### config.mk
export PLATFORM = ihp-sg13g2
export DESIGN_NAME = chromite_stage0_pcgen
export DESIGN_NICKNAME = d
export VERILOG_FILES = /design/src/rtl/chromite_stage0_pcgen.sv
export SDC_FILE = /design/constraint.sdc
export NUM_CORES = 1
export LEC_CHECK = 0
export ABC_AREA = 1
export BUFFER_PORTS_ARGS = -buffer_cell sg13g2_buf_4
export CORE_ASPECT_RATIO = 1.5
export CORE_UTILIZATION = 45
export CTS_CLUSTER_SIZE = 7
export DETAILED_ROUTE_END_ITERATION = 6
export GPL_TIMING_DRIVEN = 0
export PLACE_DENSITY = 0.69
export SLEW_MARGIN = 15
export SYNTH_ARGS = -nofsm -noshare
export SYNTH_HDL_FRONTEND = slang
export SYNTH_SLANG_ARGS = --single-unit
### constraint.sdc
create_clock -name CLK -period 2.53 [get_ports CLK]
set_input_delay 0.506 -clock CLK [delete_from_list [all_inputs] [get_ports CLK]]
set_output_delay 0.506 -clock CLK [all_outputs]
set_load 0.05 [all_outputs]
### src/rtl/chromite_stage0_pcgen.sv
// Stage 0 of the Chromite RV64 pipeline: fetch PC generation.
// Keeps the fetch PC, the execute/writeback epochs, the pending fence/sfence
// flags and a one-deep delayed-redirect slot. Issues one fetch request per
// cycle, steered by the branch predictor, and takes flush redirects from
// later stages.
module chromite_stage0_pcgen #(
  parameter int              XLEN     = 64,
  parameter logic [XLEN-1:0] RESET_PC = 64'h0000_0000_0000_1000
) (
  input  logic            CLK,
  input  logic            RST_N,
  output logic            fetch_valid,
  input  logic            fetch_ready,
  output logic [XLEN-1:0] fetch_pc,
  output logic [1:0]      fetch_epoch,
  output logic            fetch_fence,
  output logic            fetch_sfence,
  input  logic            bpu_resp_valid,
  input  logic            bpu_resp_taken,
  input  logic            bpu_resp_edge,
  input  logic [XLEN-1:0] bpu_resp_target,
  input  logic            flush_valid,
  input  logic [XLEN-1:0] flush_pc,
  input  logic            flush_fence,
  input  logic            flush_sfence,
  input  logic            update_eepoch,
  input  logic            update_wepoch
);

  localparam logic [XLEN-3:0] SEQ_INC = {{(XLEN-3){1'b0}}, 1'b1};

  logic [XLEN-1:0] rg_pc;
  logic            rg_eEpoch;
  logic            rg_wEpoch;
  logic            rg_fence;
  logic            rg_sfence;
  // {valid, target}: a taken branch whose redirect waits one fetch
  logic [XLEN:0]   rg_delayed_redirect;

  logic [XLEN-1:0] seq_pc;
  logic            accept;
  logic            bpu_taken;
  logic [XLEN-1:0] pc_nxt;
  logic            fence_nxt;
  logic            sfence_nxt;
  logic [XLEN:0]   dly_nxt;

  // The "_N" name is historical: RST_N is active-high, so requests are
  // only presented while it is low.
  assign fetch_valid  = ~RST_N;
  assign fetch_pc     = rg_pc;
  assign fetch_epoch  = {rg_eEpoch, rg_wEpoch};
  assign fetch_fence  = rg_fence;
  assign fetch_sfence = rg_sfence;

  // 4-byte aligned sequential successor, wrapping at the top of memory
  assign seq_pc    = {rg_pc[XLEN-1:2] + SEQ_INC, 2'b00};
  assign accept    = fetch_valid & fetch_ready & ~flush_valid;
  assign bpu_taken = bpu_resp_valid & bpu_resp_taken;

  // Next PC / fence / delayed-slot selection: flush beats accept, stall holds
  always_comb begin
    pc_nxt     = rg_pc;
    fence_nxt  = rg_fence;
    sfence_nxt = rg_sfence;
    dly_nxt    = rg_delayed_redirect;
    if (flush_valid) begin
      pc_nxt     = {flush_pc[XLEN-1:1], 1'b0};
      fence_nxt  = flush_fence;
      sfence_nxt = flush_sfence;
      dly_nxt    = '0;
    end else if (accept) begin
      fence_nxt  = 1'b0;
      sfence_nxt = 1'b0;
      if (rg_delayed_redirect[XLEN]) begin
        pc_nxt  = rg_delayed_redirect[XLEN-1:0];
        dly_nxt = '0;
      end else if (rg_fence | rg_sfence) begin
        pc_nxt = seq_pc;
      end else if (bpu_taken & bpu_resp_edge) begin
        // Fetch the word holding the branch's tail first, then redirect
        pc_nxt  = seq_pc;
        dly_nxt = {1'b1, bpu_resp_target};
      end else if (bpu_taken) begin
        pc_nxt = bpu_resp_target;
      end else begin
        pc_nxt = seq_pc;
      end
    end
  end

  // PC, fence flags and delayed slot registers
  always_ff @(posedge CLK) begin
    if (RST_N) begin
      rg_pc               <= RESET_PC;
      rg_fence            <= 1'b0;
      rg_sfence           <= 1'b0;
      rg_delayed_redirect <= '0;
    end else begin
      rg_pc               <= pc_nxt;
      rg_fence            <= fence_nxt;
      rg_sfence           <= sfence_nxt;
      rg_delayed_redirect <= dly_nxt;
    end
  end

  // Epoch bits toggle independently of fetch traffic
  always_ff @(posedge CLK) begin
    if (RST_N) begin
      rg_eEpoch <= 1'b0;
      rg_wEpoch <= 1'b0;
    end else begin
      rg_eEpoch <= rg_eEpoch ^ update_eepoch;
      rg_wEpoch <= rg_wEpoch ^ update_wepoch;
    end
  end

endmodule

# After elaboration in Yosys (flattened, before gate mapping)
# Index checks and enable logic that the tools add are counted.
# op_classes
add_sub_neg	1
n_eq_ne	1
muxes	12
n_bitwise	9
reduce_logical	4
# op_table
cell	count
$mux 64	6
$mux 65	3
$add 62x1->62 const B	1
$and 1x1->1	4
$reduce_bool 2->1	2
$mux 1	3
$reduce_and 3->1	1
$ne 2x2->1 const B	1
$not 1->1	2
$reduce_or 2->1	1
$xor 1x1->1	2
$or 1x1->1	1
# totals
register_bits	133
in_bits	139
out_inout_bits	69
elab_cells	35

# Longest topological paths before layout
# Gate-level depths: netlist of run 1.
# logic_depth
word_depth	7
mapped_depth	22
ltp_nobuf	21

# Least setup slack after synthesis of run 1
# OpenSTA, ideal clock, no wires.
# synth_path
kind	reg-to-reg
startpoint	reg rg_pc[2], in the netlist fetch_pc[2]
endpoint	reg rg_pc[59], in the netlist fetch_pc[59]
setup_ns	0.125
arrival_ns	2.178
required_ns	2.405
slack_ns	0.227
stages_incl_launch_ff	17
path_buffers	2
synth_period_minus_slack_ns	2.303
cell_sequence	dfrbpq_1 nand2_2 nor3_2 nand4_1 nor3_2 nand4_1 buf_4 nor3_2 nand4_1 nor3_2 nand3_1 buf_4 nor3_2 o21ai_1 o21ai_1 nand2b_2 a21oi_2
# synth_between
elab_chain_len	7
# synth_lines
element	line_no	text
from (decl)	32	logic [XLEN-1:0] rg_pc;
from (signal assigned)	100	rg_pc <= pc_nxt;
$add 62x1->62 (*)	57	assign seq_pc = {rg_pc[XLEN-1:2] + SEQ_INC, 2'b00};
$mux 64	84	end else if (bpu_taken) begin
$mux 64	80	end else if (bpu_taken & bpu_resp_edge) begin
$mux 64 (*)	78	end else if (rg_fence | rg_sfence) begin
$mux 64 (*)	75	if (rg_delayed_redirect[XLEN]) begin
$mux 64 (*)	72	end else if (accept) begin
$mux 64 (*)	67	if (flush_valid) begin
# Mark *: on every way between the ends. The rest lies on a longest branch, timed or not. The select of a mux whose other input is x is not followed.
# A chain may end at the register's enable or synchronous reset.

# Worst setup path in the final report of run 1
# layout_path
startpoint	reg rg_pc[2], in the netlist fetch_pc[2]
endpoint	reg rg_pc[61], in the netlist fetch_pc[61]
# Same word-level chain as after synthesis.

==> impl_results.md, run 1 <==
* Post-DRT Antenna Nets at 0
* Iter 0 DRT Violations at 743
* Post-synthesis cell area at 0.0148 sq mm
* Crit path required time at 2770 ps
* Post-DR vias/cell at 6.02
* Via count at 9,673
* Pleak at 0.821 uW
* Largest net degree at the start of global routing at 17
* Status: finished, violations left
* Max-cap violations at 0
* Synth cell types at 29
* Clk root buf: buf_8
* CP max FO at 7
* Drt pass-1 iters at 5
* Max-slew violations at 0
* Post-layout util at 0.657
* Min Hold Slack at 299 ps
* CTS tree: done
* Drc violations at 0
* Commonest non-fill, non-tap cells in the layout: 217 x a21oi_1, 207 x buf_4, 197 x buf_1
* I/O Buffers at 204
* Worst hold path type: register to register
* Power consumption at 6280 uW
* Finish-stage setup viols at 5
* First-pass GRT wire length at 67,800 um
* Worst VDD drop at 5440 uV
* Final period util at 1.02
* Fin cells at 1,607
* Clock buffer depth at 3
* Clock sinks at 133
* Fmax at 388 MHz
* Share of layout cells above drive strength 1 at 0.199
* Hold Crit Depth at 2
* H-tree depth at 5
* Synth warn at 1
* Failing checks: fanout limit, setup timing
* Register area share after synthesis at 0.440
* N_taps at 0
* Pwr per Cell Area at 295 mW/mm^2
* Die ar. at 0.0471 sq mm
* I/O pin count at 208
* Core Rows at 58
* Skew final at 10.1 ps
* Worst EP arrival at 2820 ps
* Vias in the first global route at 9,012
* Worst-Skew Late Latency at 370 ps
* Initial Utilization at 0.457
* All-Layer GR Usage at 0.131
* Seq cells post-synth at 133
* Setup crit end kind: register
* Hold EP: rg_delayed_redirect[48]
* Drt total wl at 47,500 um
* Placed Instances at 1,507
* Most common cell after layout, fill and taps aside: a21oi_1
* R2R setup slack at -50 ps
* Worst-path clk slew at 30 ps
* GRT Residual Overflow at 0
* Max-slew headroom at 0.878
* Hpwl dp at 37,800 um
* Syn_area_per_cell at 13.5 sq um
* Inserted Clock Buffers at 49
* Crit path kind: register to register
* Chip width at 183 um
* Slew @ Worst Pin at 305 ps
* Area grow syn2layout at 43.8%
* Start of the worst register-to-register path: fetch_pc[2]
* GPL Wtd Cong at 0.532
* Core Region at 0.0324 sq mm
* R2r endpoint: fetch_pc[61]
* PnR worst setup slack at -49.6 ps
* Final hold violations at 0
* Hold path start: rg_delayed_redirect[48]
* Hold buffer count at CTS at 0
* Die height at 257 um
* Unrepaired setup endpoints after global routing: yes
* Ant diodes at 0
* Max-fanout violation count at 1
* Startpoint types: register
* Cells after Synth at 1,097
* Tmin final at 2580 ps
* Post-layout nets at 1,743
* Worst R2R Path Depth at 22
* WL per Instance at 29.5 um
* Antenna violations before repair at 0
-- layout make-up --
cell class / count / area (sq um)
tie: 133 / 965
sequential: 133 / 6520
fill: 1744 / 11100
timing repair buffer: 324 / 3870
clock inverter: 5 / 27.2
buffer: 87 / 655
clock buffer: 49 / 1500
inverter: 73 / 399
multi-input combinational: 803 / 7350
-- routing by layer --
layer | routed length [um] | global-route usage
Metal2 | 24200 | 0.346
Metal3 | 19100 | 0.187
Metal4 | 4160 | 0.0114
Metal5 | 37 | 0
-- timing repair --
action	in CTS	in global routing
pin swaps	4	30
setup endpoints to repair	19	48
resized for setup	3	30
setup buffers	7	41
-- power by group --
| group | switching [uW] | total [uW] | internal (uW) |
|---|---|---|---|
| registers | 50.6 | 2980 | 2930 |
| clock network | 813 | 2690 | 1880 |
| logic | 361 | 617 | 256 |
| total | 1220 | 6280 | 5060 |
-- synthesized netlist by cell type --
cell / n / share of area
a21oi_1: 221 / 0.14
nand2_1: 210 / 0.10
dfrbpq_1: 133 / 0.44
buf_1: 83 / 0.041
o21ai_1: 77 / 0.047
inv_1: 72 / 0.026
a22oi_1: 63 / 0.046
nand3_1: 60 / 0.037
nand2b_1: 35 / 0.021
nor2_1: 35 / 0.017
nor3_1: 19 / 0.012
nand4_1: 10 / 0.0074
xnor2_1: 9 / 0.0088
and2_1: 7 / 0.0043
nand2_2: 7 / 0.0051
nor3_2: 7 / 0.0077
nor4_1: 7 / 0.0051
a21o_1: 6 / 0.0051
nor2b_1: 6 / 0.0037
xor2_1: 6 / 0.0059
nor2_2: 5 / 0.0037
a221oi_1: 4 / 0.0039
nand2b_2: 4 / 0.0039
a21oi_2: 3 / 0.0029
buf_4: 3 / 0.0029
nand3b_1: 2 / 0.0017
buf_2: 1 / 0.00061
inv_2: 1 / 0.00049
tiehi: 1 / 0.00049
-- through the flow --
step                setup WS (ps)  instance area [sq um]  TNS (ps)
floorplan                     227                  15800         0
global placement             -420                  18700     -1690
detailed placement           -463                  19300     -9530
CTS                          26.1                  20900         0
global route                 -205                  21300     -3190
finish                      -49.6                  21300      -123
-- logic make-up (layout without fill, tap and decap cells) --
kind of cell           Yosys count  in the layout  share of synthesized area
other                            1            133                   0.000490
AND/OR/NAND/NOR                414            414                      0.233
XOR/XNOR                        15             15                     0.0147
AO/OA/AOI/OAI                  374            374                      0.241
flip-flops                     133            133                      0.440
buffers and inverters          160            538                     0.0712
-- state kept, by name, indices dropped and copies added (netlist names) --
register	count
fetch_pc	64
rg_wEpoch	1
rg_delayed_redirect	65
rg_eEpoch	1
fetch_sfence	1
fetch_fence	1
-- worst max path at each step --
stage,cells after the start,end,from
floorplan,16,fetch_pc[59],fetch_pc[2]
global route,23,fetch_pc[61],fetch_pc[2]
finish,22,fetch_pc[61],fetch_pc[2]
CTS,18,fetch_pc[62],fetch_pc[3]
detailed placement,16,fetch_pc[62],fetch_pc[2]
global placement,16,fetch_pc[62],fetch_pc[2]
-- worst max-delay path, cell delays in order, from the launching register on --
cell	delay [ps]
dfrbpq_2	200
nand2_2	80
nor3_2	130
nand4_1	110
buf_2	120
nor3_2	150
nand4_1	160
buf_4	130
nor3_2	180
nand2_2	80
nor2_2	100
nand2_2	90
nor2_2	130
nand2_2	80
nor2_2	120
nand2_2	80
nor2_2	130
nand3_1	130
nand2_2	50
nand2_2	50
nand2_2	40
nand2b_2	50
a21oi_2	50
Power figures use the tool's default switching activity.
==> run 2: changes to the inputs <==
- SETUP_SLACK_MARGIN: unset -> 0.3
==> impl_results.md, run 2 (synthesized netlist as in run 1, its figures left out) <==
* Startpoint types: register
* Clock buffer depth at 3 (unchanged)
* Tmin final at 2500 ps (-84.2 ps)
* Drc violations at 0 (unchanged)
* Status: finished, violations left
* WL per Instance at 30.0 um (+1.6%)
* Antenna violations before repair at 0 (unchanged)
* Clock sinks at 133 (unchanged)
* Register area at 0.00652 sq mm (about the same)
* Start of the worst register-to-register path: fetch_pc[3]
* Vias in the first global route at 9,535 (+5.8%)
* Most common cell after layout, fill and taps aside: buf_1
* Crit path kind: register to register
* Cell Chain, Critical Path: nand2_2 -> nor3_2 -> nand4_1 -> buf_2 -> nor3_2 -> buf_1 -> nand4_1 -> buf_4 -> nor3_2 -> buf_1 -> nand2_2 -> nor2_2 -> nand2_2 -> nor2_2 -> nand2_2 -> nor2_2 -> buf_1 -> nand3_1 -> xnor2_1 -> o21ai_1 -> nand2b_1 -> a21oi_1
* Worst hold path type: register to register
* Pwr per Cell Area at 292 mW/mm^2 (-1.0%)
* Post-layout nets at 1,784 (+2.4%)
* Die height at 257 um (unchanged)
* Area of the multi-input gates at 0.00737 sq mm (+0.27%)
* Pleak at 0.797 uW (-2.9%)
* Placed Instances at 1,507 (unchanged)
* Max-fanout violation count at 1 (unchanged)
* GPL Wtd Cong at 0.527 (-0.88%)
* Crit-path most repeated cell: nand2_2
* Slowest CP cell: dfrbpq_2
* Largest net degree at the start of global routing at 17 (unchanged)
* First-pass GRT wire length at 71,600 um (+5.6%)
* Core Region at 0.0324 sq mm (unchanged)
* CP startpoint: fetch_pc[3]
* CP max stage delay at 190 ps (about the same)
* Core Rows at 58 (unchanged)
* Chip width at 183 um (unchanged)
* Commonest non-fill, non-tap cells in the layout: 232 x buf_1, 215 x a21oi_1, 207 x buf_4
* Crit path required time at 2770 ps (about the same)
* Ant diodes at 0 (unchanged)
* I/O Buffers at 204 (unchanged)
* Inserted Clock Buffers at 49 (unchanged)
* GRT Residual Overflow at 0 (unchanged)
* CTS tree: done
* Initial Utilization at 0.457 (unchanged)
* Worst EP arrival at 2730 ps (-90 ps)
* Area grow syn2layout at 46.2%
* Setup crit end kind: register
* R2R setup slack at 30 ps (+80 ps)
* R2r endpoint: fetch_pc[45]
* Crit path buf inv count at 5 (+3)
* Skew final at 7.36 ps (-2.70 ps)
* Iter 0 DRT Violations at 731 (-1.6%)
* Post-DR vias/cell at 6.04 (+0.38%)
* Slew @ Worst Pin at 341 ps (+35.8 ps)
* Clk root buf: buf_8
* # fillers at 1,741 (-0.17%)
* Setup TNS at 0 ps (+123 ps)
* Worst R2R Path Depth at 22 (unchanged)
* Failing checks: fanout limit
* Critical path destination: fetch_pc[45]
* Max-slew violations at 0 (unchanged)
* Drt total wl at 49,500 um (+4.3%)
* Final period util at 0.986 (-0.0333)
* PnR worst setup slack at 34.6 ps (+84.2 ps)
* Die ar. at 0.0471 sq mm (unchanged)
* H-tree depth at 5 (unchanged)
* Worst slack, placed at -411 ps (+52.4 ps)
* Worst-path clk slew at 20 ps (about the same)
* Max-slew headroom at 0.864 (-0.0143)
* All-Layer GR Usage at 0.138 (+0.00721)
* Share of layout cells above drive strength 1 at 0.202 (+0.00269)
* Most flops, register: rg_delayed_redirect
* Fmax at 401 MHz (+3.4%)
* Worst-Skew Late Latency at 370 ps (about the same)
* Worst VDD drop at 6900 uV (+27%)
* CP max FO at 4 (-3)
* Post-layout util at 0.668 (+0.0110)
* Max reg flops at 65 (unchanged)
* Fin cells at 1,650 (+2.7%)
* N_taps at 0 (unchanged)
* Max-cap violations at 0 (unchanged)
* Hpwl dp at 38,000 um (+0.52%)
* Unrepaired setup endpoints after global routing: yes
* Post-DRT Antenna Nets at 0 (unchanged)
* I/O pin count at 208 (unchanged)
* Drt pass-1 iters at 5 (unchanged)
* Finish-stage setup viols at 0 (-5)
* Largest delay share family, worst path: simple AND/OR/NAND/NOR gates
* Final hold violations at 0 (unchanged)
* Crit path depth at 22 (unchanged)
* Via count at 9,970 (+3.1%)
==> run 2: changes by cell type in the layout (fill, tap and decap cells not counted), sizes merged <==
cell and change:
buf +43
==> run 2: power breakdown <==
| part | switching (uW) | total, uW | internal [uW] |
|---|---|---|---|
| registers | 48.9 | 2970 | 2930 |
| clock network | 838 | 2730 | 1890 |
| logic | 367 | 624 | 257 |
==> run 2: routing by layer <==
| layer | wire [um] | part of all wire | vias up | track usage |
|---|---|---|---|---|
| Metal2 | 24300 | 0.49 | 4514 | 0.360 |
| Metal4 | 5630 | 0.11 | 10 | 0.0224 |
| Metal1 | - | - | 4827 | - |
| Metal3 | 19500 | 0.39 | 619 | 0.193 |
| Metal5 | 48 | 0.00097 | - | 0 |
==> run 2: tightest hold or removal path, delay by kind of cell, from the launching register on <==
family | cells | cell delay [ps]
AND/OR/NAND/NOR | 1 | 40
AO/OA/AOI/OAI | 1 | 50
flip-flops | 1 | 170
==> run 2: worst min path at each step <==
stage                            startpoint                       to  slack (ps)  depth (start not counted)
floorplan           rg_delayed_redirect[11]  rg_delayed_redirect[11]         280                          2
global placement    rg_delayed_redirect[48]  rg_delayed_redirect[48]         290                          2
detailed placement  rg_delayed_redirect[46]  rg_delayed_redirect[46]         290                          2
CTS                 rg_delayed_redirect[46]  rg_delayed_redirect[46]         300                          2
global route            bpu_resp_target[56]  rg_delayed_redirect[56]         290                          3
finish              rg_delayed_redirect[54]  rg_delayed_redirect[54]         300                          2
==> run 2: per-stage QoR <==
stage	hold slack [ps]	cell area [sq um]	power, uW
3_5_place_dp	290	19300	3600
5_1_grt	288	21600	6490
6_report	301	21600	6330
3_3_place_gp	286	18700	3580
2_1_floorplan	276	15800	3290
4_1_cts	298	21300	6310
==> run 2: repair_timing <==
item,4_1_cts,5_1_grt
hold buffers,0,0
endpoints found under the setup margin,76,87
gates resized for setup,11,32
setup buffers,60,27
pin swaps,28,38
==> run 2: area by class of cell <==
cell class | count | area share
timing repair buffer | 365 | 0.193
multi-input combinational | 803 | 0.340
buffer | 87 | 0.0303
tie | 133 | 0.0446
sequential | 133 | 0.301
clock inverter | 5 | 0.00126
clock buffer | 51 | 0.0702
inverter | 73 | 0.0187
==> run 3: changes to the inputs <==
- SETUP_SLACK_MARGIN: 0.3 -> 0.5
==> impl_results.md, run 3 (synthesized netlist as in run 1, its figures left out) <==
* Hold buffer count at CTS at 0 (unchanged)
* Worst-Skew Late Latency at 370 ps (about the same)
* Max reg flops at 65 (unchanged)
* Iter 0 DRT Violations at 804 (+10%)
* Worst VDD drop at 10,800 uV (+56%)
* Inserted Clock Buffers at 49 (unchanged)
* Pwr per Cell Area at 291 mW/mm^2 (-0.54%)
* Crit path depth at 21 (-4.5%)
* Startpoint types: register
* Worst EP arrival at 2640 ps (-90 ps)
* Fin cells at 1,647 (-0.18%)
* Drc violations at 0 (unchanged)
* Max-fanout violation count at 1 (unchanged)
* Drt pass-1 iters at 5 (unchanged)
* Drt total wl at 48,700 um (-1.6%)
* Crit path kind: register to register
* Max-slew violations at 0 (unchanged)
* # fillers at 1,724 (-0.98%)
* Hold path start: rg_delayed_redirect[48]
* Slowest CP cell: dfrbpq_2
* Setup crit end kind: register
* Initial Utilization at 0.457 (unchanged)
* Largest net degree at the start of global routing at 17 (unchanged)
* Most flops, register: rg_delayed_redirect
* Sw Ratio at 0.196 (-0.00228)
* CTS tree: done
* Finish-stage setup viols at 0 (unchanged)
* Most common cell after layout, fill and taps aside: a21oi_1
* Antenna violations before repair at 0 (unchanged)
* Via count at 9,950 (-0.20%)
* I/O pin count at 208 (unchanged)
* H-tree depth at 5 (unchanged)
* Combinational power share at 0.099 (about the same)
* Power Internal at 5070 uW (about the same)
* N_taps at 0 (unchanged)
* Core Rows at 58 (unchanged)
* Pleak at 0.799 uW (+0.26%)
* GPL Wtd Cong at 0.523 (-0.72%)
* Hold Crit Depth at 2 (unchanged)
* Sequential Power Share at 0.472 (+0.002)
* Post-DR vias/cell at 6.04 (about the same)
* Worst slack, placed at -256 ps (+155 ps)
* Clk root buf: buf_8
* Status: finished, violations left
* Hpwl dp at 37,900 um (-0.16%)
* Final period util at 0.948 (-0.0380)
* Metal4 wire len at 5520 um (-2.0%)
* Power consumption at 6300 uW (-0.38%)
* Core Region at 0.0324 sq mm (unchanged)
* CP max FO at 7 (+3)
* Worst R2R Path Depth at 21 (-4.5%)
* All-Layer GR Usage at 0.137 (-0.00100)
* WL per Instance at 29.6 um (-1.4%)
* Post-layout nets at 1,782 (-0.11%)
* Tmin final at 2400 ps (-96.0 ps)
* Failing checks: fanout limit
* Crit path buf inv count at 6 (+1)
* Vias in the first global route at 9,537 (+0.021%)
* Post-DRT Antenna Nets at 0 (unchanged)
* Commonest non-fill, non-tap cells in the layout: 214 x a21oi_1, 212 x buf_1, 208 x buf_4
* Sum of routed wire segments on Metal2 at 23,800 um (-1.7%)
* Clock sinks at 133 (unchanged)
* Skew final at 7.23 ps (-0.128 ps)
* Clock power share at 0.429 (-0.002)
* First-pass GRT wire length at 71,400 um (-0.33%)
* Chip width at 183 um (unchanged)
* Fmax at 417 MHz (+4.0%)
* GRT Residual Overflow at 0 (unchanged)
* Worst-path clk slew at 30 ps (about the same)
* Area grow syn2layout at 46.4%
* Largest delay share family, worst path: simple AND/OR/NAND/NOR gates
* Worst hold path type: register to register
* PnR worst setup slack at 131 ps (+96.0 ps)
* Share of layout cells above drive strength 1 at 0.217 (+0.0149)
* Unrepaired setup endpoints after global routing: yes
* Max-cap violations at 0 (unchanged)
* Die height at 257 um (unchanged)
* Placed Instances at 1,507 (unchanged)
* Ant diodes at 0 (unchanged)
* CP startpoint: fetch_pc[4]
* Crit path required time at 2770 ps (about the same)
* P_sw at 1240 uW (-1.5%)
* CP max stage delay at 200 ps (about the same)
* WL Metal3 at 19,300 um (-1.4%)
* Crit-path most repeated cell: nor3_2
* Die ar. at 0.0471 sq mm (unchanged)
* Cell Chain, Critical Path: inv_4 -> nor3_2 -> nand4_1 -> buf_2 -> nor3_2 -> nand4_1 -> buf_4 -> nor3_2 -> buf_1 -> nand3_1 -> nor3_2 -> buf_1 -> nand3_1 -> nor3_2 -> buf_8 -> nand4_1 -> nand2_1 -> nand2_2 -> nand2_2 -> nand2_2 -> a21oi_2
* Max-slew headroom at 0.862 (-0.00176)
* I/O Buffers at 204 (unchanged)
* Min Hold Slack at 297 ps (-3.62 ps)
* Clock buffer depth at 3 (unchanged)
* Final hold violations at 0 (unchanged)
* Start of the worst register-to-register path: fetch_pc[4]
* Slew @ Worst Pin at 345 ps (+4.42 ps)
==> run 3: worst register-to-register path: stages, from the launching register on <==
cell and delay [ps]:
dfrbpq_2 200, inv_4 30, nor3_2 100, nand4_1 120
buf_2 120, nor3_2 120, nand4_1 130, buf_4 120
nor3_2 140, buf_1 110, nand3_1 110, nor3_2 120
buf_1 120, nand3_1 120, nor3_2 110, buf_8 110
nand4_1 90, nand2_1 80, nand2_2 50, nand2_2 30
nand2_2 60, a21oi_2 60
==> run 3: layout make-up <==
type | instances | area (sq um) | area share
clock buffer | 50 | 1510 | 0.0697
inverter | 73 | 410 | 0.0189
buffer | 87 | 657 | 0.0303
timing repair buffer | 363 | 4200 | 0.194
tie | 133 | 965 | 0.0445
clock inverter | 5 | 27.2 | 0.00126
sequential | 133 | 6520 | 0.301
multi-input combinational | 803 | 7380 | 0.341
==> run 3: worst paths after layout <==
kind / slack [ps] / endpoint
worst max-delay path: 130 / fetch_pc[52]
worst min register to register: 300 / rg_delayed_redirect[48]
worst min-delay path: 300 / rg_delayed_redirect[48]
worst max register to register: 130 / fetch_pc[52]
==> run 3: routing by layer <==
layer,track usage,part of all wire,up-vias
Metal1,-,-,4845
Metal2,0.361,0.49,4497
Metal3,0.191,0.40,599
Metal4,0.0182,0.11,9
Metal5,0,0.00082,-
==> run 3: power groups by stage <==
stage | clock [uW] | combinational [uW] | sequential, uW
floorplan | 0 | 207 | 3080
global placement | 0 | 580 | 3000
detailed placement | 0 | 604 | 3000
CTS | 2710 | 610 | 2980
global route | 2810 | 670 | 2980
finish | 2700 | 622 | 2980
==> run 3: per-stage QoR <==
| stage | utilization | setup TNS [ps] | instance area [sq um] |
|---|---|---|---|
| floorplan | - | 0 | 15800 |
| global route | 0.669 | -155 | 21700 |
| CTS | 0.661 | 0 | 21400 |
| finish | 0.669 | 0 | 21700 |
| detailed placement | 0.595 | -9220 | 19300 |
| global placement | 0.578 | -661 | 18700 |
==> run 3: repair_timing <==
| action | CTS | global route |
|---|---|---|
| pin swaps | 36 | 42 |
| gates resized for setup | 21 | 45 |
| setup buffers | 69 | 16 |
| endpoints found under the setup margin | 97 | 109 |
| cloned | 0 | 0 |
